Note: the PDK is modified. The flow below ran on IHP SG13G2 with a modified .lib file, in which the cells' delays, pin capacitances and power were randomly rescaled. The results are therefore not those of the original IHP SG13G2. The other PDK files (.lef, .gds, wire RC) are unchanged.

<file path="src/rtl/reg_scoreboard_pkg.sv">
// Shared constants and types for the register scoreboard: register count,
// select/counter widths and the one-hot decode helper.
package reg_scoreboard_pkg;

  localparam int NUM_REGS    = 8;
  localparam int SEL_W       = 3;
  localparam int CNT_W       = 2;
  localparam int STALL_CNT_W = 16;

  typedef logic [SEL_W-1:0]       reg_sel_t;
  typedef logic [CNT_W-1:0]       cnt_t;
  typedef logic [NUM_REGS-1:0]    reg_vec_t;
  typedef logic [STALL_CNT_W-1:0] stall_cnt_t;

  // Most in-flight writes a single register can track.
  localparam cnt_t CNT_MAX = '1;

  function automatic reg_vec_t sel_onehot(input reg_sel_t sel, input logic en);
    reg_vec_t onehot;
    onehot      = '0;
    onehot[sel] = en;
    return onehot;
  endfunction

endpackage

</file>
<file path="src/rtl/reg_scoreboard_if.sv">
// Decode/write-back handshake between the issue stage and the register
// scoreboard; master is the pipeline side, slave is the scoreboard.
interface reg_scoreboard_if;
  import reg_scoreboard_pkg::*;

  logic       issue_valid;
  logic       issue_src1_used;
  reg_sel_t   issue_src1_sel;
  logic       issue_src2_used;
  reg_sel_t   issue_src2_sel;
  logic       issue_dst_wen;
  reg_sel_t   issue_dst_sel;
  logic       wb_valid;
  reg_sel_t   wb_sel;
  logic       flush;
  logic       stall;
  reg_vec_t   busy_vec;
  stall_cnt_t stall_cnt;
  logic       err;

  modport master (
    output issue_valid, issue_src1_used, issue_src1_sel,
           issue_src2_used, issue_src2_sel,
           issue_dst_wen, issue_dst_sel,
           wb_valid, wb_sel, flush,
    input  stall, busy_vec, stall_cnt, err
  );

  modport slave (
    input  issue_valid, issue_src1_used, issue_src1_sel,
           issue_src2_used, issue_src2_sel,
           issue_dst_wen, issue_dst_sel,
           wb_valid, wb_sel, flush,
    output stall, busy_vec, stall_cnt, err
  );

endinterface

</file>
<file path="src/rtl/reg_scoreboard_sb_counter.sv">
// Pending-write counter for one architectural register: counts accepted
// writes up and write-backs down, cleared by flush, flags underflow.
module sb_counter
  import reg_scoreboard_pkg::*;
(
  input  logic clk,
  input  logic rst,
  input  logic inc,
  input  logic dec,
  input  logic clr,
  output cnt_t count,
  output logic nonzero,
  output logic underflow
);

  // NOTE: state uses non-blocking assignments so every counter samples the
  // same pre-edge values; blocking here would create ordering races.
  always_ff @(posedge clk or negedge rst) begin
    if (!rst) begin
      count <= '0;
    end else if (clr) begin
      count <= '0;
    end else if (inc && !dec) begin
      count <= count + cnt_t'(1);
    end else if (dec && !inc && count != '0) begin
      count <= count - cnt_t'(1);
    end
  end

  assign nonzero   = |count;
  // A retire with nothing pending is a protocol error; flush masks it.
  assign underflow = dec & ~inc & ~clr & ~nonzero;

endmodule

</file>
<file path="src/rtl/reg_scoreboard.sv">
// Decode-stage hazard tracker: per-register pending-write counters, issue
// stall, stall-cycle counter and sticky error. Optional macro
// SCOREBOARD_WB_BYPASS_EN lets a source issue in its final write-back cycle.
module reg_scoreboard
  import reg_scoreboard_pkg::*;
(
  input  logic             clk,
  input  logic             rst,
  reg_scoreboard_if.slave  bus
);

  cnt_t       count [NUM_REGS];
  reg_vec_t   nonzero;
  reg_vec_t   underflow;
  reg_vec_t   inc_vec;
  reg_vec_t   dec_vec;
  reg_vec_t   src_busy;
  logic       hazard;
  logic       stall;
  logic       accept;
  stall_cnt_t stall_cnt;
  logic       err;

  // NOTE: every always_comb output gets a default first so no path leaves
  // it unassigned and a latch is never inferred.
  always_comb begin
    src_busy = nonzero;
`ifdef SCOREBOARD_WB_BYPASS_EN
    // The last outstanding write lands this cycle; decode reads the wb bus.
    if (bus.wb_valid && count[bus.wb_sel] == cnt_t'(1)) begin
      src_busy[bus.wb_sel] = 1'b0;
    end
`endif
    hazard = (bus.issue_src1_used & src_busy[bus.issue_src1_sel])
           | (bus.issue_src2_used & src_busy[bus.issue_src2_sel])
           | (bus.issue_dst_wen & (count[bus.issue_dst_sel] == CNT_MAX));
    stall  = bus.issue_valid & hazard & ~bus.flush;
    accept = bus.issue_valid & ~stall & ~bus.flush;
  end

  assign inc_vec = sel_onehot(bus.issue_dst_sel, accept & bus.issue_dst_wen);
  assign dec_vec = sel_onehot(bus.wb_sel, bus.wb_valid);

  for (genvar i = 0; i < NUM_REGS; i++) begin : g_cnt
    sb_counter u_cnt (
      .clk       (clk),
      .rst       (rst),
      .inc       (inc_vec[i]),
      .dec       (dec_vec[i]),
      .clr       (bus.flush),
      .count     (count[i]),
      .nonzero   (nonzero[i]),
      .underflow (underflow[i])
    );
  end

  // NOTE: only control/status flops live here and all take the async reset;
  // there is no storage array that could be left unreset.
  always_ff @(posedge clk or negedge rst) begin
    if (!rst) begin
      stall_cnt <= '0;
      err       <= 1'b0;
    end else begin
      if (stall && stall_cnt != '1) begin
        stall_cnt <= stall_cnt + stall_cnt_t'(1);
      end
      if (|underflow) begin
        err <= 1'b1;
      end
    end
  end

  assign bus.stall     = stall;
  assign bus.busy_vec  = nonzero;
  assign bus.stall_cnt = stall_cnt;
  assign bus.err       = err;

endmodule

</file>
<file path="src/flat_wrapper.sv">
// flat-port wrapper written by rule: the top's interface ports become plain ports
module reg_scoreboard_flat import reg_scoreboard_pkg::*;
  (clk, rst, bus_issue_valid, bus_issue_src1_used, bus_issue_src1_sel, bus_issue_src2_used, bus_issue_src2_sel, bus_issue_dst_wen, bus_issue_dst_sel, bus_wb_valid, bus_wb_sel, bus_flush, bus_stall, bus_busy_vec, bus_stall_cnt, bus_err);
  reg_scoreboard_if bus_i ();
  input  logic clk;
  input  logic rst;
  input wire logic [$bits(bus_i.issue_valid)-1:0] bus_issue_valid;
  input wire logic [$bits(bus_i.issue_src1_used)-1:0] bus_issue_src1_used;
  input wire logic [$bits(bus_i.issue_src1_sel)-1:0] bus_issue_src1_sel;
  input wire logic [$bits(bus_i.issue_src2_used)-1:0] bus_issue_src2_used;
  input wire logic [$bits(bus_i.issue_src2_sel)-1:0] bus_issue_src2_sel;
  input wire logic [$bits(bus_i.issue_dst_wen)-1:0] bus_issue_dst_wen;
  input wire logic [$bits(bus_i.issue_dst_sel)-1:0] bus_issue_dst_sel;
  input wire logic [$bits(bus_i.wb_valid)-1:0] bus_wb_valid;
  input wire logic [$bits(bus_i.wb_sel)-1:0] bus_wb_sel;
  input wire logic [$bits(bus_i.flush)-1:0] bus_flush;
  output wire logic [$bits(bus_i.stall)-1:0] bus_stall;
  output wire logic [$bits(bus_i.busy_vec)-1:0] bus_busy_vec;
  output wire logic [$bits(bus_i.stall_cnt)-1:0] bus_stall_cnt;
  output wire logic [$bits(bus_i.err)-1:0] bus_err;
  assign bus_i.issue_valid = bus_issue_valid;
  assign bus_i.issue_src1_used = bus_issue_src1_used;
  assign bus_i.issue_src1_sel = bus_issue_src1_sel;
  assign bus_i.issue_src2_used = bus_issue_src2_used;
  assign bus_i.issue_src2_sel = bus_issue_src2_sel;
  assign bus_i.issue_dst_wen = bus_issue_dst_wen;
  assign bus_i.issue_dst_sel = bus_issue_dst_sel;
  assign bus_i.wb_valid = bus_wb_valid;
  assign bus_i.wb_sel = bus_wb_sel;
  assign bus_i.flush = bus_flush;
  assign bus_stall = bus_i.stall;
  assign bus_busy_vec = bus_i.busy_vec;
  assign bus_stall_cnt = bus_i.stall_cnt;
  assign bus_err = bus_i.err;
  reg_scoreboard u_core (.clk(clk), .rst(rst), .bus(bus_i));
endmodule
</file>
<file path="config.mk">
export PLATFORM = ihp-sg13g2
export DESIGN_NAME = reg_scoreboard_flat
export DESIGN_NICKNAME = d
export VERILOG_FILES = /design/src/rtl/reg_scoreboard_pkg.sv /design/src/rtl/reg_scoreboard_if.sv /design/src/rtl/reg_scoreboard_sb_counter.sv /design/src/rtl/reg_scoreboard.sv /design/src/flat_wrapper.sv
export SDC_FILE = /design/constraint.sdc
export NUM_CORES = 1
export LEC_CHECK = 0
export BUFFER_PORTS_ARGS = -buffer_cell sg13g2_buf_2
export CAP_MARGIN = 20
export CORE_ASPECT_RATIO = 2
export CORE_UTILIZATION = 25
export CTS_CLUSTER_DIAMETER = 100
export DETAILED_ROUTE_END_ITERATION = 10
export GPL_TIMING_DRIVEN = 0
export LIB_FILES = /design/modified/sg13g2_stdcell_typ_1p20V_25C.lib
export SYNTH_ARGS = -nofsm -noshare
export SYNTH_HDL_FRONTEND = slang
export SYNTH_SLANG_ARGS = --single-unit
</file>
<file path="constraint.sdc">
create_clock -name clk -period 3 [get_ports clk]
set_clock_uncertainty 0.05 [all_clocks]
set_input_delay 0.75 -clock clk [delete_from_list [all_inputs] [get_ports clk]]
set_output_delay 0.75 -clock clk [all_outputs]
set_load 0.02 [all_outputs]
</file>
<file path="ihp-sg13g2_excerpts/config.mk">
# Some lines of ihp-sg13g2/config.mk
# The design's config.mk overrides what is set with ?=.
export DONT_USE_CELLS += \
sg13g2_lgcp_1 \
sg13g2_sighold \
sg13g2_slgcp_1 \
sg13g2_dfrbp_2
export IO_PLACER_V ?= Metal2
export IO_PLACER_H ?= Metal3
export CORE_MARGIN ?= 17.5
export PLACE_DENSITY ?= 0.65
export MIN_ROUTING_LAYER    ?= Metal2
export MAX_ROUTING_LAYER    ?= Metal5
</file>
<file path="ihp-sg13g2_excerpts/tech.lef">
# Some lines of ihp-sg13g2/lef/sg13g2_tech.lef
LAYER Metal2
  TYPE ROUTING ;
  DIRECTION VERTICAL ;
  PITCH 0.48 ;
  WIDTH 0.20 ;
END Metal2
LAYER Metal3
  TYPE ROUTING ;
  DIRECTION HORIZONTAL ;
  PITCH 0.42 ;
  WIDTH 0.20 ;
END Metal3
LAYER Metal4
  TYPE ROUTING ;
  DIRECTION VERTICAL ;
  PITCH 0.48 ;
  WIDTH 0.20 ;
END Metal4
LAYER Metal5
  TYPE ROUTING ;
  DIRECTION HORIZONTAL ;
  PITCH 0.42 ;
  WIDTH 0.20 ;
END Metal5
# Some lines of ihp-sg13g2/lef/sg13g2_stdcell.lef
SITE CoreSite
  CLASS CORE ;
  SIZE 0.48 BY 3.78 ;
END CoreSite
</file>
<file path="ihp-sg13g2_excerpts/setRC.tcl">
# Some lines of ihp-sg13g2/setRC.tcl
# kohm/um and pF/um, for estimates until the routed wires are extracted.
set_layer_rc -layer Metal2 -resistance 2.53519E-03 -capacitance 1.69121E-04
set_layer_rc -layer Metal3 -resistance 1.54329E-03 -capacitance 1.82832E-04
set_layer_rc -layer Metal4 -resistance 6.31424E-04 -capacitance 1.66454E-04
set_layer_rc -layer Metal5 -resistance 6.84051E-04 -capacitance 8.57431E-05
set_wire_rc -signal -resistance 2.07259E-03 -capacitance 1.73072E-04
set_wire_rc -clock -resistance 2.48603E-03 -capacitance 1.44812E-04
</file>
<file path="ihp-sg13g2_excerpts/modified/cells.lib">
/* modified .lib: these are not the original PDK's values */
/* An excerpt, not the whole library; the values are the modified ones that the flow read. Cells:
   for some kinds of gate, the type with the most total area after synthesis (run 1). It also covers
   part of the worst setup path after layout (run 1). Delay tables are given for some arcs of that
   path, cut to the rows and columns near its slews and loads. Of an arc's conditions, only those
   that set its delay on the path are kept. The other tables are samples, cut to their first index
   points. Everything else is left out. */
/* /design/modified/sg13g2_stdcell_typ_1p20V_25C.lib (modified) */
library (sg13g2_stdcell_typ_1p20V_25C) {
  delay_model : table_lookup;
  capacitive_load_unit (1,pf);
  leakage_power_unit : "1pW";
  time_unit : "1ns";
  voltage_unit : "1V";
  input_threshold_pct_fall : 50;
  input_threshold_pct_rise : 50;
  nom_voltage : 1.2;
  output_threshold_pct_fall : 50;
  output_threshold_pct_rise : 50;
  slew_lower_threshold_pct_fall : 20;
  slew_lower_threshold_pct_rise : 20;
  slew_upper_threshold_pct_fall : 80;
  slew_upper_threshold_pct_rise : 80;
  power_lut_template (POWER_7x7ds1) {
    variable_1 : input_transition_time;
    variable_2 : total_output_net_capacitance;
  }
  lu_table_template (TIMING_DELAY_7x7ds1) {
    variable_1 : input_net_transition;
    variable_2 : total_output_net_capacitance;
  }
  power_lut_template (passive_POWER_7x1ds1) {
    variable_1 : input_transition_time;
  }
  cell (sg13g2_a21oi_1) {
    area : 9.072;
    cell_leakage_power : 145.386;
    pin (Y) {
      direction : "output";
      function : "!((A1*A2)+B1)";
      max_capacitance : 0.3;
    }
    pin (A1) {
      direction : "input";
      capacitance : 0.00259197;
      rise_capacitance : 0.00256789;
      fall_capacitance : 0.00261605;
    }
    pin (A2) {
      direction : "input";
      capacitance : 0.00262256;
      rise_capacitance : 0.00266241;
      fall_capacitance : 0.00258272;
    }
    pin (B1) {
      direction : "input";
      capacitance : 0.00247533;
      rise_capacitance : 0.00253597;
      fall_capacitance : 0.0024147;
    }
  }
  cell (sg13g2_a221oi_1) {
    area : 14.5152;
    pin (Y) {
      direction : "output";
      function : "!((A1*A2)+(B1*B2)+C1)";
      max_capacitance : 0.3;
      timing () {
        related_pin : "A1";
        timing_sense : negative_unate;
        timing_type : combinational;
        when : "(A2 * !B1 * !B2 * !C1)";
        cell_fall (TIMING_DELAY_7x7ds1) {
          index_1 ("0.0966, 0.174");
          index_2 ("0.001, 0.0234");
          values ( \
            "0.105791, 0.234163", \
            "0.13518, 0.280745" \
          );
        }
      }
    }
    pin (A1) {
      direction : "input";
      capacitance : 0.00255123;
      rise_capacitance : 0.00252947;
      fall_capacitance : 0.00257299;
    }
    pin (A2) {
      direction : "input";
      capacitance : 0.00258212;
      rise_capacitance : 0.00262365;
      fall_capacitance : 0.0025406;
    }
    pin (B1) {
      direction : "input";
      capacitance : 0.0025151;
      rise_capacitance : 0.00250794;
      fall_capacitance : 0.00252225;
    }
    pin (B2) {
      direction : "input";
      capacitance : 0.00259771;
      rise_capacitance : 0.00265331;
      fall_capacitance : 0.00254211;
    }
    pin (C1) {
      direction : "input";
      capacitance : 0.00245607;
      rise_capacitance : 0.0025227;
      fall_capacitance : 0.00238945;
    }
  }
  cell (sg13g2_and2_1) {
    area : 9.072;
    cell_leakage_power : 176.141;
    pin (X) {
      direction : "output";
      function : "(A*B)";
      max_capacitance : 0.3;
      timing () {
        related_pin : "A";
        timing_sense : positive_unate;
        timing_type : combinational;
        cell_rise (TIMING_DELAY_7x7ds1) {
          index_1 ("0.0186, 0.0966, 0.174");
          index_2 ("0.001, 0.0234");
          values ( \
            "0.0716013, 0.145889", \
            "0.106366, 0.181705", \
            "0.12918, 0.205411" \
          );
        }
      }
    }
    pin (A) {
      direction : "input";
      capacitance : 0.00211032;
      rise_capacitance : 0.00211183;
      fall_capacitance : 0.00210881;
    }
    pin (B) {
      direction : "input";
      capacitance : 0.00210498;
      rise_capacitance : 0.00214928;
      fall_capacitance : 0.00206067;
    }
  }
  cell (sg13g2_buf_1) {
    area : 7.2576;
    cell_leakage_power : 69.4997;
    pin (X) {
      direction : "output";
      function : "A";
      max_capacitance : 0.3;
    }
    pin (A) {
      direction : "input";
      capacitance : 0.002535;
      rise_capacitance : 0.00256786;
      fall_capacitance : 0.00250214;
    }
  }
  cell (sg13g2_buf_16) {
    area : 45.36;
    pin (X) {
      direction : "output";
      function : "A";
      max_capacitance : 4.8;
      timing () {
        related_pin : "A";
        timing_sense : positive_unate;
        timing_type : combinational;
        cell_fall (TIMING_DELAY_7x7ds1) {
          index_1 ("0.0186, 0.0966, 0.174");
          index_2 ("0.001, 0.3744, 0.624");
          values ( \
            "0.0782724, 0.160654, 0.204987", \
            "0.124195, 0.208181, 0.252404", \
            "0.154685, 0.241204, 0.285576" \
          );
        }
      }
    }
    pin (A) {
      direction : "input";
      capacitance : 0.0190959;
      rise_capacitance : 0.0194161;
      fall_capacitance : 0.0187757;
    }
  }
  cell (sg13g2_dfrbpq_1) {
    area : 48.9888;
    cell_leakage_power : 541.147;
    pin (Q) {
      direction : "output";
      function : "IQ";
      max_capacitance : 0.3;
      timing () {
        related_pin : "CLK";
        timing_sense : non_unate;
        timing_type : rising_edge;
        cell_rise (TIMING_DELAY_7x7ds1) {
          index_1 ("0.0186, 0.0966, 0.174");
          index_2 ("0.001, 0.0234");
          values ( \
            "0.267294, 0.378861", \
            "0.33154, 0.44409", \
            "0.375434, 0.487777" \
          );
        }
      }
    }
    pin (CLK) {
      direction : "input";
      capacitance : 0.0026312;
      rise_capacitance : 0.00282088;
      fall_capacitance : 0.00240989;
      internal_power () {
        rise_power (passive_POWER_7x1ds1) {
          index_1 ("0.0186, 0.0966, 0.174");
          values ( \
            "0.00950025, 0.00916803, 0.00919073" \
          );
        }
      }
    }
    pin (D) {
      direction : "input";
      capacitance : 0.00134864;
      rise_capacitance : 0.00133905;
      fall_capacitance : 0.00135823;
    }
    pin (RESET_B) {
      direction : "input";
      capacitance : 0.00483233;
      rise_capacitance : 0.00484176;
      fall_capacitance : 0.00482446;
    }
    ff (IQ,IQN) {
      clear : "RESET_B'";
      clocked_on : "CLK";
      next_state : "D";
    }
  }
  cell (sg13g2_inv_1) {
    area : 5.4432;
    cell_leakage_power : 47.2524;
    pin (Y) {
      direction : "output";
      function : "!(A)";
      max_capacitance : 0.3;
    }
    pin (A) {
      direction : "input";
      capacitance : 0.00338359;
      rise_capacitance : 0.00344466;
      fall_capacitance : 0.00332254;
    }
  }
  cell (sg13g2_inv_2) {
    area : 7.2576;
    pin (Y) {
      direction : "output";
      function : "!(A)";
      max_capacitance : 0.6;
      timing () {
        related_pin : "A";
        timing_sense : negative_unate;
        timing_type : combinational;
        cell_rise (TIMING_DELAY_7x7ds1) {
          index_1 ("0.0966, 0.174, 0.3294");
          index_2 ("0.001, 0.0468");
          values ( \
            "0.0528517, 0.198944", \
            "0.0648826, 0.251365", \
            "0.0792447, 0.332977" \
          );
        }
      }
    }
    pin (A) {
      direction : "input";
      capacitance : 0.00669636;
      rise_capacitance : 0.00681615;
      fall_capacitance : 0.00657655;
    }
  }
  cell (sg13g2_mux2_1) {
    area : 18.144;
    cell_leakage_power : 285.753;
    pin (X) {
      direction : "output";
      function : "(!S*A0)+(S*A1)";
      max_capacitance : 0.3;
      timing () {
        related_pin : "A0";
        timing_sense : positive_unate;
        timing_type : combinational;
        cell_rise (TIMING_DELAY_7x7ds1) {
          index_1 ("0.0186, 0.0966, 0.174");
          index_2 ("0.001, 0.0234");
          values ( \
            "0.0832059, 0.157582", \
            "0.120608, 0.195335", \
            "0.14606, 0.221728" \
          );
        }
      }
    }
    pin (A0) {
      direction : "input";
      capacitance : 0.00230786;
      rise_capacitance : 0.0023431;
      fall_capacitance : 0.00227261;
    }
    pin (A1) {
      direction : "input";
      capacitance : 0.00239423;
      rise_capacitance : 0.00242933;
      fall_capacitance : 0.00235913;
    }
    pin (S) {
      direction : "input";
      capacitance : 0.00419176;
      rise_capacitance : 0.00423017;
      fall_capacitance : 0.00415334;
    }
  }
  cell (sg13g2_nand3_1) {
    area : 9.072;
    cell_leakage_power : 68.0041;
    pin (Y) {
      direction : "output";
      function : "!(A*B*C)";
      max_capacitance : 0.3;
      timing () {
        related_pin : "B";
        timing_sense : negative_unate;
        timing_type : combinational;
        cell_fall (TIMING_DELAY_7x7ds1) {
          index_1 ("0.0966, 0.174, 0.3294");
          index_2 ("0.001, 0.0234, 0.039");
          values ( \
            "0.085645, 0.24091, 0.341858", \
            "0.104152, 0.27498, 0.37769", \
            "0.129105, 0.333209, 0.443894" \
          );
        }
      }
    }
    pin (A) {
      direction : "input";
      capacitance : 0.00316775;
      rise_capacitance : 0.00320731;
      fall_capacitance : 0.00312818;
    }
    pin (B) {
      direction : "input";
      capacitance : 0.00331044;
      rise_capacitance : 0.0034264;
      fall_capacitance : 0.00319448;
    }
    pin (C) {
      direction : "input";
      capacitance : 0.00327709;
      rise_capacitance : 0.00341028;
      fall_capacitance : 0.0031439;
    }
  }
  cell (sg13g2_nor2_1) {
    area : 7.2576;
    cell_leakage_power : 63.8511;
    pin (Y) {
      direction : "output";
      function : "!(A+B)";
      max_capacitance : 0.3;
      internal_power () {
        related_pin : "B";
        rise_power (POWER_7x7ds1) {
          index_1 ("0.0186, 0.0966");
          index_2 ("0.001, 0.0234");
          values ( \
            "0.00184645, 0.0021918", \
            "0.00177749, 0.00198243" \
          );
        }
      }
    }
    pin (A) {
      direction : "input";
      capacitance : 0.00237173;
      rise_capacitance : 0.0023495;
      fall_capacitance : 0.00239396;
    }
    pin (B) {
      direction : "input";
      capacitance : 0.00227687;
      rise_capacitance : 0.00233436;
      fall_capacitance : 0.00221937;
    }
  }
  cell (sg13g2_nor2b_2) {
    area : 12.7008;
    pin (Y) {
      direction : "output";
      function : "!(A+!B_N)";
      max_capacitance : 0.6;
      timing () {
        related_pin : "A";
        timing_sense : negative_unate;
        timing_type : combinational;
        cell_rise (TIMING_DELAY_7x7ds1) {
          index_1 ("0.0186, 0.0966, 0.174");
          index_2 ("0.001, 0.0468");
          values ( \
            "0.0359446, 0.195294", \
            "0.0600272, 0.236624", \
            "0.0721927, 0.275912" \
          );
        }
      }
    }
    pin (A) {
      direction : "input";
      capacitance : 0.00442389;
      rise_capacitance : 0.00454582;
      fall_capacitance : 0.00430196;
    }
    pin (B_N) {
      direction : "input";
      capacitance : 0.00209077;
      rise_capacitance : 0.00212552;
      fall_capacitance : 0.00205602;
    }
  }
  cell (sg13g2_o21ai_1) {
    area : 9.072;
    cell_leakage_power : 101.312;
    pin (Y) {
      direction : "output";
      function : "!((A1+A2)*B1)";
      max_capacitance : 0.3;
      timing () {
        related_pin : "A2";
        timing_sense : negative_unate;
        timing_type : combinational;
        cell_rise (TIMING_DELAY_7x7ds1) {
          index_1 ("0.0966, 0.174");
          index_2 ("0.001, 0.0234");
          values ( \
            "0.0931712, 0.267112", \
            "0.115055, 0.304003" \
          );
        }
      }
      internal_power () {
        related_pin : "B1";
        rise_power (POWER_7x7ds1) {
          index_1 ("0.0186, 0.0966");
          index_2 ("0.001, 0.0234");
          values ( \
            "0.00138091, 0.00179967", \
            "0.00125586, 0.00160722" \
          );
        }
      }
    }
    pin (A1) {
      direction : "input";
      capacitance : 0.00350641;
      rise_capacitance : 0.00360275;
      fall_capacitance : 0.00341008;
    }
    pin (A2) {
      direction : "input";
      capacitance : 0.00347422;
      rise_capacitance : 0.00366864;
      fall_capacitance : 0.00327981;
    }
    pin (B1) {
      direction : "input";
      capacitance : 0.00333802;
      rise_capacitance : 0.0034316;
      fall_capacitance : 0.00324443;
    }
  }
  cell (sg13g2_or2_1) {
    area : 9.072;
    cell_leakage_power : 109.15;
    pin (X) {
      direction : "output";
      function : "(A+B)";
      max_capacitance : 0.3;
      timing () {
        related_pin : "A";
        timing_sense : positive_unate;
        timing_type : combinational;
        cell_rise (TIMING_DELAY_7x7ds1) {
          index_1 ("0.0186, 0.0966, 0.174");
          index_2 ("0.001, 0.0234");
          values ( \
            "0.0580577, 0.126011", \
            "0.0963363, 0.164829", \
            "0.121022, 0.19041" \
          );
        }
      }
    }
    pin (A) {
      direction : "input";
      capacitance : 0.00192563;
      rise_capacitance : 0.00191825;
      fall_capacitance : 0.00193299;
    }
    pin (B) {
      direction : "input";
      capacitance : 0.00179175;
      rise_capacitance : 0.00183219;
      fall_capacitance : 0.00175131;
    }
  }
  cell (sg13g2_xnor2_1) {
    area : 14.5152;
    cell_leakage_power : 235.668;
    pin (Y) {
      direction : "output";
      function : "!(A^B)";
      max_capacitance : 0.3;
      timing () {
        related_pin : "A";
        timing_sense : non_unate;
        timing_type : combinational;
        cell_rise (TIMING_DELAY_7x7ds1) {
          index_1 ("0.0186, 0.0966");
          index_2 ("0.001, 0.0234");
          values ( \
            "0.0576599, 0.1976", \
            "0.0868541, 0.231698" \
          );
        }
      }
    }
    pin (A) {
      direction : "input";
      capacitance : 0.00455365;
      rise_capacitance : 0.00458053;
      fall_capacitance : 0.00452677;
    }
    pin (B) {
      direction : "input";
      capacitance : 0.00412153;
      rise_capacitance : 0.00413878;
      fall_capacitance : 0.00410428;
    }
  }
}
</file>
Results with the modified .lib:
[Word-level counts from Yosys, hierarchy flattened]
Index checks and enable logic that the tools add are counted.
Cells by class
  bitwise gates (word level): 55
  add/sub/neg operators: 17
  magnitude comparators: 7
  mux-type cells: 35
  reductions and logical operators: 68
  equal/unequal tests: 2
Operators by type and width (count)
  $mux 2: 26
  $and 1x1->1: 32
  $logic_and 1x1->1: 27
  $reduce_bool 3->1: 8
  $not 1->1: 18
  $add 16x1->16 const B: 1
  $add 2x1->2 const B: 8
  $and 8x8->8: 2
  $logic_not 1->1: 16
  $lt 3x4->1 const B: 4
  $ne 16x16->1 const B: 1
  $reduce_bool 2->1: 8
  $reduce_or 2->1: 8
  $sub 2x1->2 const B: 8
  $reduce_or 8->1: 1
  $bmux 1 s3: 2
  $bmux 2 s3: 1
  $demux 1 s3: 2
  $ge 3x1->1 const B: 2
  $ge 4x4->1 const B: 1
  $mux 1: 4
  $not 3->4: 1
  $eq 2x2->1 const B: 1
  $or 1x1->1: 2
Word-level totals
  output and inout bits: 26
  register bits: 33
  bits of input ports: 20

[Logic depth before layout (Yosys ltp)]
Gate-level depths: netlist (run 1).
  depth in word-level cells: 20
  depth in mapped cells: 10
  mapped depth without buffers: 8

[Cells and area by module]
Synthesis (run 1) repeated with hierarchy kept, for this count alone.
Second synthesis, totals
  cells, all modules: 263
  area, all modules: 4113.2 um^2
Modules (own cells, without submodules)
  reg_scoreboard: area each 2298.8 um^2, seq. area each 832.8 um^2, cells each 143, instances 1
  sb_counter: area each 226.8 um^2, seq. area each 98.0 um^2, cells each 15, instances 8

[Worst setup path before layout (run 1)]
Ideal clock, no wire load.
  path type: input port to output port
  start: in bus_issue_dst_sel[1]
  end: out bus_stall
  setup slack: 0.378 ns
  path buffers: 2
  stages: 9
  data required time: 2.200 ns
  arrival: 1.822 ns
  path through: buf_4 > nor2b_2 > a221oi_1 > o21ai_1 > nand3_1 > nand3_1 > buf_4 > nand2_1 > inv_1
On the way
  word-level cells in the longest chain between the ends: 9
RTL lines
  start, declared: line flat_wrapper.sv:13  | input wire logic [$bits(bus_i.issue_dst_sel)-1:0] bus_issue_dst_sel;
  $not 3->4 (not written as such): line reg_scoreboard.sv:36  | | (bus.issue_dst_wen & (count[bus.issue_dst_sel] == CNT_MAX));
  $bmux 2 s3: line reg_scoreboard.sv:36
  $mux 2 (not written as such) (2 in series): line reg_scoreboard.sv:36
  $eq 2x2->1: line reg_scoreboard.sv:36
  $and 1x1->1: line reg_scoreboard.sv:36
  $or 1x1->1: line reg_scoreboard.sv:36
  $and 1x1->1 (2 in series): line reg_scoreboard.sv:37  | stall = bus.issue_valid & hazard & ~bus.flush;
  end, declared: line flat_wrapper.sv:17  | output wire logic [$bits(bus_i.stall)-1:0] bus_stall;
No other way between the ends. The select of a mux whose other input is x is not followed.

[Worst setup path in the final report (run 1)]
Ends and elaborated chain as after synthesis.

[Cells and area after synthesis (run 1), for the excerpt's cell types]
Instances and area
  dfrbpq_1: count 33, area of all instances 1616.6 um^2
  o21ai_1: count 25, area of all instances 226.8 um^2
  nor2_1: count 29, area of all instances 210.5 um^2
  xnor2_1: count 14, area of all instances 203.2 um^2
  mux2_1: count 9, area of all instances 163.3 um^2
  nand3_1: count 17, area of all instances 154.2 um^2
  a21oi_1: count 16, area of all instances 145.2 um^2
  a221oi_1: count 9, area of all instances 130.6 um^2
  inv_1: count 20, area of all instances 108.9 um^2
  and2_1: count 8, area of all instances 72.6 um^2
  buf_1: count 10, area of all instances 72.6 um^2
  or2_1: count 6, area of all instances 54.4 um^2
  nor2b_2: count 1, area of all instances 12.7 um^2
  other types (18): count 100, area of all instances 1084.8 um^2
  all cells: count 297, area of all instances 4256.4 um^2

[Worst setup path after layout (run 1), arc by arc]
With extracted wires. A load is pins plus wire; the timer also models wire resistance, so a delay can differ from the table's value at that load.
Start of the path
  path type: input port to output port
  arrival at the input port: 0.7500 ns
Arcs
  buf_16: pins A->X, edge in and out fall->fall, wire delay to the input 0.0005 ns, slew at the input 0.0009 ns, output load 0.0311 pF, cell delay 0.0744 ns, output arrival 0.8248 ns
  buf_16: pins A->X, edge in and out fall->fall, wire delay to the input 0.0007 ns, slew at the input 0.0261 ns, output load 0.0313 pF, cell delay 0.0893 ns, output arrival 0.9148 ns
  buf_16: pins A->X, edge in and out fall->fall, wire delay to the input 0.0006 ns, slew at the input 0.0272 ns, output load 0.0215 pF, cell delay 0.0878 ns, output arrival 1.0032 ns
  nor2b_2: pins A->Y, edge in and out fall->rise, wire delay to the input 0.0003 ns, slew at the input 0.0251 ns, output load 0.0234 pF, cell delay 0.1161 ns, output arrival 1.1196 ns
  a221oi_1: pins A1->Y, edge in and out rise->fall, wire delay to the input 0.0006 ns, slew at the input 0.1294 ns, output load 0.0062 pF, cell delay 0.1497 ns, output arrival 1.2700 ns
  o21ai_1: pins A2->Y, edge in and out fall->rise, wire delay to the input 0.0001 ns, slew at the input 0.1335 ns, output load 0.0063 pF, cell delay 0.1461 ns, output arrival 1.4162 ns
  nand3_1: pins B->Y, edge in and out rise->fall, wire delay to the input 0.0001 ns, slew at the input 0.1161 ns, output load 0.0079 pF, cell delay 0.1392 ns, output arrival 1.5554 ns
  nand3_1: pins A->Y, edge in and out fall->rise, wire delay to the input 0.0000 ns, slew at the input 0.1018 ns, output load 0.0135 pF, cell delay 0.1050 ns, output arrival 1.6604 ns
  buf_4: pins A->X, edge in and out rise->rise, wire delay to the input 0.0002 ns, slew at the input 0.0935 ns, output load 0.0239 pF, cell delay 0.1610 ns, output arrival 1.8216 ns
  buf_16: pins A->X, edge in and out rise->rise, wire delay to the input 0.0003 ns, slew at the input 0.0522 ns, output load 0.0318 pF, cell delay 0.0969 ns, output arrival 1.9189 ns
  nand2_2: pins B->Y, edge in and out rise->fall, wire delay to the input 0.0013 ns, slew at the input 0.0288 ns, output load 0.0110 pF, cell delay 0.0635 ns, output arrival 1.9836 ns
  inv_2: pins A->Y, edge in and out fall->rise, wire delay to the input 0.0001 ns, slew at the input 0.0977 ns, output load 0.0108 pF, cell delay 0.0842 ns, output arrival 2.0680 ns
  buf_8: pins A->X, edge in and out rise->rise, wire delay to the input 0.0001 ns, slew at the input 0.0656 ns, output load 0.0226 pF, cell delay 0.1080 ns, output arrival 2.1760 ns
At the end point
  arrival: 2.1764 ns
  data required time: 2.2000 ns
  setup slack: 0.0236 ns

Results with the modified .lib:
==> impl_results.md, run 1 <==
- Filler instances: 1131
- Post-Syn Area: 4257 um^2
- WP data arrival: 2180 ps
- Critical-path cell list: buf_16 -> buf_16 -> buf_16 -> nor2b_2 -> a221oi_1 -> o21ai_1 -> nand3_1 -> nand3_1 -> buf_4 -> buf_16 -> nand2_2 -> inv_2 -> buf_8
- Syn Inst Count: 297
- Vias in the first global route: 2321
- N_diodes: 0
- Synth top area share: 37.98%
- Routed WL per cell: 28.05 um
- Max-slew violation count: 0
- Dominant cell type by area after synthesis: dfrbpq_1
- Max H-tree Level: 3
- Worst Setup Start Kind: primary input
- CP Capture Type: output pin
- Via density: 6.411
- CTS tree: done
- Antenna violations before repair: 0
- RSZ-0062 raised after global routing: true
- Clock transition at path regs: 30 ps
- Yosys reg bits: 33
- Worst Max-Slew Pin Slew: 439.6 ps
- Worst VDD drop: 1.835 mV
- Max incr delay on CP: 160 ps
- Post-DP HPWL: 8797 um
- YS warnings: 1
- First-pass GRT wire length: 16470 um
- Max-fanout violation count: 0
- GRT Total Usage: 5.510%
- First-pass iteration count of the detailed router: 4
- Fin crit share: 99.21%
- Largest cells by area after synthesis: dfrbpq_1 38%, o21ai_1 5.3%, nor2_1 4.9%
- Clock sinks: 33
- Worst path top cell family by delay: buffers and inverters
- Final Core Density: 32.94%
- Slew HR: 82.47%
- Number of DRC markers in iteration 0: 152
- Final Instance Count excl. Fillers: 394
- Chip Width: 127.3 um
- CP max FO: 5
- ANT nets after route: 0
- Setup Crit Path Kind: in -> out
- Row count: 48
- Via count: 2526
- Leak Pwr: 516.9 nW
- Total power: 1.037 mW
- Net Count, Synth: 317
- Clock Latency Late Sink: 230 ps
- Max-cap violations: 0
- Worst EP required: 2200 ps
- Crit path max-delay cell type: buf_4
- Clk buf depth: 2
- Tap cells: 0
- Total CTS buffers: 9
- Layout Nets: 409
- Worst path bufs/invs: 7
- Port bufs: 45
- Post-placement setup slack: -479.2 ps
- Min Tclk post-route: 2976 ps
- Largest net degree at the start of global routing: 9
- Syn avg cell area: 14.33 um^2
- DRC: 0
- # placed instances: 355
- Synth unique cells: 31
- Final WS setup: 23.64 ps
- Root Driver: buf_8
- Status: finished clean
- GPL Wtd Cong: 0.4968
- Initial Utilization: 25.59%
- Die Y: 219.5 um
- Share of cells above drive strength 1: 23.10%
- Fmax: 336.0 MHz
- Most numerous cell on the critical path: buf_16
- Pwr Density: 189.3 nW/um^2
- Die ar.: 27940 um^2
- Sequential element share of the synthesized area: 37.98%
- HP Class: reg -> reg
- Area Growth Syn to Fin: 28.73%
- # IOs: 46
- Hold Vio Cnt, Final: 0
- GR Overflow Total: 0
- Post-Route WL: 11050 um
- Area of the core: 16630 um^2
- Finish-stage setup viols: 0
cells in the final DEF, fill, tap and decap left out, types with 5 or more instances in the layout:
| cell | synthesis | routed |
|---|---|---|
| buf_2 | 3 | 52 |
| buf_1 | 10 | 38 |
| dfrbpq_1 | 33 | 33 |
| nor2_1 | 29 | 27 |
| o21ai_1 | 25 | 25 |
| inv_1 | 20 | 19 |
| nand3_1 | 17 | 17 |
| buf_8 | 0 | 16 |
| a21oi_1 | 16 | 16 |
| nand2_1 | 16 | 15 |
| xnor2_1 | 14 | 14 |
| nor2b_1 | 12 | 11 |
| nand4_1 | 11 | 11 |
| nor3_1 | 11 | 11 |
| a221oi_1 | 9 | 9 |
| mux2_1 | 9 | 9 |
| nand2b_1 | 9 | 9 |
| and2_1 | 8 | 8 |
| or2_1 | 6 | 6 |
| a22oi_1 | 6 | 6 |
| and3_1 | 5 | 5 |
power by group:
part           internal [mW]  switching (mW)  total (mW)
sequential             0.536          0.0182       0.554
clock                  0.211           0.134       0.345
combinational         0.0606          0.0780       0.139
synth_stat cells (all sizes together):
cell type	instances
dfrbpq	33
nor2	31
o21ai	25
inv	20
buf	17
nand3	17
a21oi	16
nand2	16
xnor2	14
nor2b	13
nor3	13
mux2	11
nand4	11
a221oi	9
nand2b	9
and2	8
a22oi	6
or2	6
and3	5
a21o	4
and4	4
xor2	4
or3	3
nor4	2
through the flow:
stage | instance area [um^2] | hold slack (ps) | setup TNS, ps
2_1_floorplan | 4257 | 426.4 | 0
3_3_place_gp | 4665 | 395.2 | -102.3
3_5_place_dp | 4759 | 414.7 | -2300
6_report | 5479 | 422.8 | 0
5_1_grt | 5479 | 459.9 | -77.39
4_1_cts | 5216 | 429.9 | -33.81
worst register-to-register path, delay by kind of cell (launching register included):
family                    cells  stage delay [ps]
DFF                           1              420
AOI/OAI and AO/OA             2              360
xor gates and xnor gates      1              130
and+or+nand+nor               4              880
buffers and inverters         3              390
muxes                         1              150
cell type report:
class,instances,area [um^2],area share [%]
clock buffer,16,275.8,5.033
sequential,33,1617,29.50
inverter,20,110.7,2.020
buffer,17,219.5,4.007
timing repair buffer,81,869.1,15.86
multi-input combinational,227,2388,43.58
worst paths after layout:
path                                                  endpoint  depth (start not counted)  slack (ps)                            from
worst max-delay path                                 bus_stall                         13          20            bus_issue_dst_sel[1]
worst min-delay path                  u_core.bus.stall_cnt[11]                          1         420        u_core.bus.stall_cnt[11]
worst max register to register  u_core.g_cnt[1].u_cnt.count[0]                         11         330  u_core.g_cnt[5].u_cnt.count[0]
worst min register to register        u_core.bus.stall_cnt[11]                          1         420        u_core.bus.stall_cnt[11]
max in group asynchronous              u_core.bus.stall_cnt[4]                          4        1190                             rst
min in group asynchronous             u_core.bus.stall_cnt[15]                          2        1100                             rst
flip-flops by register name (all words and copies together) (netlist names):
name / flops
u_core.g_cnt.u_cnt.count: 16
u_core.bus.stall_cnt: 16
u_core.bus.err: 1
cell families after synthesis:
logic type	after synthesis	synth area share, %
simple gates	138	30.31
compound gates	60	14.53
buf+inv	37	6.266
flops	33	37.98
xor+xnor	18	6.138
mux	11	4.774
repair_timing:
action,4_1_cts,5_1_grt
setup buffers,15,13
gates resized for setup,12,22
pin swaps,5,7
gates cloned,0,0
hold buffers,0,0
endpoints found under the setup margin,1,22
hold endpoints to repair,0,0
layer usage:
layer | track usage [%] | share of wire (%) | vias up | wire length, um
Metal1 | - | - | 1256 | -
Metal2 | 15.48 | 50 | 1118 | 5580
Metal3 | 7.150 | 38 | 152 | 4155
Metal4 | 0.3485 | 12 | 0 | 1316
Metal5 | 0 | 0 | - | 0
(Power assumes the default switching activity.)
==> inputs of run 2 (changes only) <==
--- a/config.mk
+++ b/config.mk
@@ -7,12 +7,12 @@
 export LEC_CHECK = 0
 export BUFFER_PORTS_ARGS = -buffer_cell sg13g2_buf_2
 export CAP_MARGIN = 20
-export CORE_ASPECT_RATIO = 2
-export CORE_UTILIZATION = 25
+export CORE_UTILIZATION = 62
 export CTS_CLUSTER_DIAMETER = 100
 export DETAILED_ROUTE_END_ITERATION = 10
 export GPL_TIMING_DRIVEN = 0
 export LIB_FILES = /design/modified/sg13g2_stdcell_typ_1p20V_25C.lib
+export PLACE_DENSITY = 0.88
 export SYNTH_ARGS = -nofsm -noshare
 export SYNTH_HDL_FRONTEND = slang
 export SYNTH_SLANG_ARGS = --single-unit
Results with the modified .lib:
==> run 2 against run 1 <==
  * Combinational power hardly changed
  * The flow now finishes with violations (negative setup slack)
  * Sequential cell count did not move
  * Hold slack improved by 10 ps
  * Count of clock-buffer cells in the layout unchanged
  * First-iteration DRC count grew 78%
  * Sequential share of layout area increased by 0.80 points
  * Design area fell by 2.6%
  * Critical path depth did not move
==> impl_results.md, run 2 (same netlist as run 1, synthesis figures left out) <==
- Antenna violations before repair: 0
- Max incr delay on CP: 170 ps
- ANT nets after route: 0
- Vias in the first global route: 2439
- Final Instance Count excl. Fillers: 396
- Clock share of power: 25.4%
- Total CTS buffers: 9
- Clock Latency Late Sink: 300 ps
- Max-cap violations: 0
- Pwr Density: 174.4 nW/um^2
- Post-DP HPWL: 7256 um
- Post-Route WL: 11060 um
- Root Driver: buf_4
- N_diodes: 0
- CP Capture Type: output pin
- Via density: 6.894
- Min Tclk post-route: 3076 ps
- Worst Setup Start Kind: primary input
- Finish-stage setup viols: 3
- Placed cell area: 4759 um^2
- Worst Max-Slew Pin Slew: 489.4 ps
- Die Y: 117.9 um
- Status: finished, violations left
- First-pass iteration count of the detailed router: 5
- Crit path max-delay cell type: o21ai_1
- Final WS setup: -75.53 ps
- Gate power share: 14.7%
- Max H-tree Level: 3
- Most numerous cell on the critical path: buf_16
- Sw Share: 23.32%
- # IOs: 46
- Hold slack: 433.2 ps
- CTS tree: done
- RSZ-0062 raised after global routing: true
- GR Overflow Total: 0
- Initial Utilization: 64.95%
- Finished Cell Area: 5334 um^2
- # placed instances: 355
- DRC: 0
- Layout Nets: 411
- WP data arrival: 2280 ps
- Fin crit share: 102.5%
- Worst VDD drop: 1.769 mV
- Clock transition at path regs: 50 ps
- Fmax: 325.1 MHz
- Largest regs: u_core.bus.stall_cnt (16), u_core.g_cnt.u_cnt.count (16), u_core.bus.err (1)
- First-pass GRT wire length: 15430 um
- HP Class: reg -> reg
- Die ar.: 13890 um^2
- Failing checks: negative setup slack
- Area of the core: 6554 um^2
- GPL Wtd Cong: 0.4793
- Routed WL per cell: 27.92 um
- Row count: 21
- CP max FO: 6
- GRT Total Usage: 10.06%
- Setup Crit Path Kind: in -> out
- Commonest non-fill, non-tap cell in the layout: buf_2
- Slew HR: 80.48%
- Worst EP required: 2200 ps
- Leak Pwr: 93.60 nW
- Via count: 2730
- Post-placement setup slack: -387.1 ps
- Final Core Density: 81.40%
- Clk buf depth: 2
- Sequential share of power: 59.9%
- Max-slew violation count: 0
- Area Growth Syn to Fin: 25.32%
- Most frequent cells in the layout: 52 x buf_2, 43 x buf_1, 33 x dfrbpq_1
- Pint: 0.7133 mW
- Tap cells: 0
- Net Switching: 0.2170 mW
- Hold Vio Cnt, Final: 0
- Share of cells above drive strength 1: 21.97%
- Clock sinks: 33
- Critical-path cell list: buf_16 -> buf_16 -> buf_16 -> nor2b_2 -> buf_1 -> a221oi_1 -> o21ai_1 -> nand3_1 -> nand3_1 -> buf_8 -> nand2_2 -> inv_4 -> buf_8
- Max-fanout violation count: 0
- Chip Width: 117.9 um
- Largest net degree at the start of global routing: 9
- Port bufs: 45
- Number of DRC markers in iteration 0: 270
- Hold buffer count at cts: 0
## run 2: worst paths after layout
path / from / to / slack, ps / cells after the start
worst max-delay path: bus_issue_dst_sel[1] / bus_stall / -80 / 13
max in group asynchronous: rst / u_core.bus.stall_cnt[1] / 1450 / 3
worst min-delay path: u_core.bus.stall_cnt[8] / u_core.bus.stall_cnt[8] / 430 / 1
worst min register to register: u_core.bus.stall_cnt[8] / u_core.bus.stall_cnt[8] / 430 / 1
min in group asynchronous: rst / u_core.bus.stall_cnt[3] / 700 / 1
worst max register to register: u_core.g_cnt[5].u_cnt.count[0] / u_core.bus.stall_cnt[3] / 310 / 12
## run 2: routing by layer
layer | global-route usage (%) | routed length (um) | share of wire, %
Metal2 | 27.03 | 5521 | 50
Metal3 | 13.75 | 4174 | 38
Metal4 | 1.333 | 1279 | 12
Metal5 | 0 | 79 | 0.71
## run 2: timing repair
action	4_1_cts	5_1_grt
endpoints found under the setup margin	1	12
resized for setup	8	18
pin swaps	5	6
setup buffers	21	11
## run 2: layout make-up
type,count,area [um^2]
Multi-Input combinational cell,227,2386
Buffer,16,188.7
Fill cell,255,1219
Sequential cell,33,1617
Inverter,20,114.3
Clock buffer,16,194.1
Timing Repair Buffer,84,834.6
## run 2: power groups by stage
stage	Sequential, mW	Combinational (mW)	Clock (mW)
after global routing	0.559	0.150	0.259
final	0.557	0.137	0.236
after global placement	0.558	0.106	0
after CTS	0.554	0.119	0.235
after floorplan	0.569	0.0495	0
after detailed placement	0.562	0.113	0
## run 2: worst max-delay path: cells and delay by family
kind                   cells  cell delay [ps]
AO/OA/AOI/OAI              2              310
AND/OR/NAND/NOR            4              510
buffers and inverters      7              720
## run 2: per-stage QoR
step | power [mW] | TNS, ps
CTS | 0.9087 | -14.98
floorplan | 0.6185 | 0
global route | 0.9676 | -835.7
finish | 0.9304 | -144.1
global placement | 0.6643 | 0
detailed placement | 0.6744 | -799.0
==> inputs of run 3 (changes only) <==
--- a/config.mk
+++ b/config.mk
@@ -7,12 +7,15 @@
 export LEC_CHECK = 0
 export BUFFER_PORTS_ARGS = -buffer_cell sg13g2_buf_2
 export CAP_MARGIN = 20
-export CORE_UTILIZATION = 62
+export CELL_PAD_IN_SITES_DETAIL_PLACEMENT = 0
+export CELL_PAD_IN_SITES_GLOBAL_PLACEMENT = 2
+export CORE_ASPECT_RATIO = 2
+export CORE_UTILIZATION = 39
 export CTS_CLUSTER_DIAMETER = 100
 export DETAILED_ROUTE_END_ITERATION = 10
 export GPL_TIMING_DRIVEN = 0
 export LIB_FILES = /design/modified/sg13g2_stdcell_typ_1p20V_25C.lib
-export PLACE_DENSITY = 0.88
+export PLACE_DENSITY_LB_ADDON = 0.1
 export SYNTH_ARGS = -nofsm -noshare
 export SYNTH_HDL_FRONTEND = slang
 export SYNTH_SLANG_ARGS = --single-unit
Results with the modified .lib:
==> run 3 against run 2 <==
  * The flow now finishes without violations
  * Via count decreased by 12%
  * Non-clock buffer count decreased by 10
  * Clock power increased by 47%
  * Register-to-register slack hardly changed
  * Wire length shrank 1.2%
  * Fmax rose by 8.2%
  * Power rose by 11%
  * Critical path type is now in -> reg
==> impl_results.md, run 3 (same netlist as run 1, synthesis figures left out) <==
- First-pass GRT wire length: 16800 um
- Most frequent cells in the layout: 50 x buf_2, 33 x buf_1, 33 x dfrbpq_1
- Antenna violations before repair: 0
- Critical-path cell list: buf_8 -> buf_8 -> buf_16 -> nor2b_2 -> a221oi_1 -> o21ai_1 -> nand3_1 -> nand3_1 -> buf_1 -> buf_1 -> and3_1 -> buf_2 -> buf_2 -> and4_1 -> xor2_1
- Vias in the first global route: 2428
- Min Tclk post-route: 2844 ps
- Layout Nets: 401
- Die Y: 182.7 um
- Post-Route WL: 10920 um
- Max-fanout violation count: 0
- Max-slew violation count: 0
- Chip Width: 108.9 um
- Finish-stage setup viols: 0
- # IOs: 46
- Via count: 2410
- HP Class: reg -> reg
- Worst Max-Slew Pin Slew: 544.2 ps
- GRT Total Usage: 7.982%
- Worst EP required: 2970 ps
- Hold slack: 417.5 ps
- CP max FO: 8
- Worst path top cell family by delay: buffers and inverters
- Commonest non-fill, non-tap cell in the layout: buf_2
- Crit path max-delay cell type: and4_1
- Pwr Density: 193.0 nW/um^2
- GPL Wtd Cong: 0.5035
- Max incr delay on CP: 200 ps
- Number of DRC markers in iteration 0: 182
- WP data arrival: 2810 ps
- Clock Latency Late Sink: 230 ps
- Root Driver: buf_8
- Post-DP HPWL: 8669 um
- Worst path bufs/invs: 7
- Largest net degree at the start of global routing: 9
- Area Growth Syn to Fin: 25.53%
- Total CTS buffers: 9
- Hold buffer count at cts: 0
- Row count: 38
- Final Core Density: 50.65%
- Max-cap violations: 0
- Max H-tree Level: 3
- Hold Vio Cnt, Final: 0
- Area of the core: 10550 um^2
- Tap cells: 0
- Fmax: 351.7 MHz
- Via density: 6.244
- Largest regs: u_core.bus.stall_cnt (16), u_core.g_cnt.u_cnt.count (16), u_core.bus.err (1)
- Register-to-register setup slack: 320 ps
- Clk buf depth: 2
- N_diodes: 0
- Share of cells above drive strength 1: 23.06%
- Die ar.: 19900 um^2
- Setup Crit Path Kind: in -> reg
- Status: finished clean
- Port bufs: 45
- Routed WL per cell: 28.30 um
- Total power: 1.031 mW
- First-pass iteration count of the detailed router: 4
- CTS tree: done
- ANT nets after route: 0
- Clock transition at path regs: 30 ps
- Clock sinks: 33
- Fin crit share: 94.79%
- Leak Pwr: 255.3 nW
- Initial Utilization: 40.35%
- Slew HR: 78.30%
- Worst VDD drop: 3.210 mV
- DRC: 0
- CP Capture Type: register
- Worst Setup Start Kind: primary input
- GR Overflow Total: 0
- RSZ-0062 raised after global routing: false
run 3: changes by cell type in the layout (fill, tap and decap cells not counted), sizes merged:
cell,delta
buf,-10
run 3: area by class of cell:
cell class | instances | area, um^2
buffer | 16 | 183.3
sequential | 33 | 1617
clock buffer | 16 | 275.8
multi-input combinational | 227 | 2395
timing repair buffer | 74 | 762.0
inverter | 20 | 110.7
fill | 664 | 5206
run 3: what timing repair did:
action                     in CTS  in global routing
gates cloned                    0                  0
resized for setup               8                 23
setup buffers                  10                  8
setup endpoints to repair       4                 18
pin swaps                       3                  9
run 3: report_power, final:
group          internal (mW)  total (mW)  switching (mW)
clock                  0.211       0.347           0.136
sequential             0.536       0.556          0.0196
combinational         0.0540       0.129          0.0748
total                  0.800        1.03           0.231
run 3: path summary, 6_finish.rpt:
path                                                  end  cells past startpoint                      startpoint
min in group asynchronous  u_core.g_cnt[3].u_cnt.count[0]                      2                             rst
setup / recovery                  u_core.bus.stall_cnt[3]                     15            bus_issue_dst_sel[1]
hold reg to reg                   u_core.bus.stall_cnt[8]                      1         u_core.bus.stall_cnt[8]
max in group asynchronous        u_core.bus.stall_cnt[12]                      4                             rst
hold / removal                    u_core.bus.stall_cnt[8]                      1         u_core.bus.stall_cnt[8]
setup reg to reg           u_core.g_cnt[5].u_cnt.count[0]                     10  u_core.g_cnt[5].u_cnt.count[0]
run 3: per-layer routing:
metal   wire length [um]  share of wire, %  vias to the layer above  GRT usage, %
Metal5                 0                 0                        -             0
Metal4               947               8.7                        0        0.5814
Metal3              3992                37                       91         10.01
Metal2              5982                55                     1084         23.28
Metal1                 -                 -                     1235             -
run 3: per-stage QoR:
stage	TNS [ps]	cell area, um^2	setup slack (ps)	std cells
2_1_floorplan	0	4257	378.2	297
3_3_place_gp	-136.2	4665	-136.2	342
3_5_place_dp	-2953	4759	-561.3	355
4_1_cts	-1.237	5122	-1.237	380
5_1_grt	0	5343	6.114	386
6_report	0	5343	156.3	386
run 3: worst reg2reg max path, stage by stage (launching register included):
cell and delay [ps]:
dfrbpq_1 420, nor2_1 210, mux2_1 150, a221oi_1 100
nor4_2 270, nand3_1 290, buf_1 200, buf_1 170
nor2_1 180, a21oi_1 130, a221oi_1 230
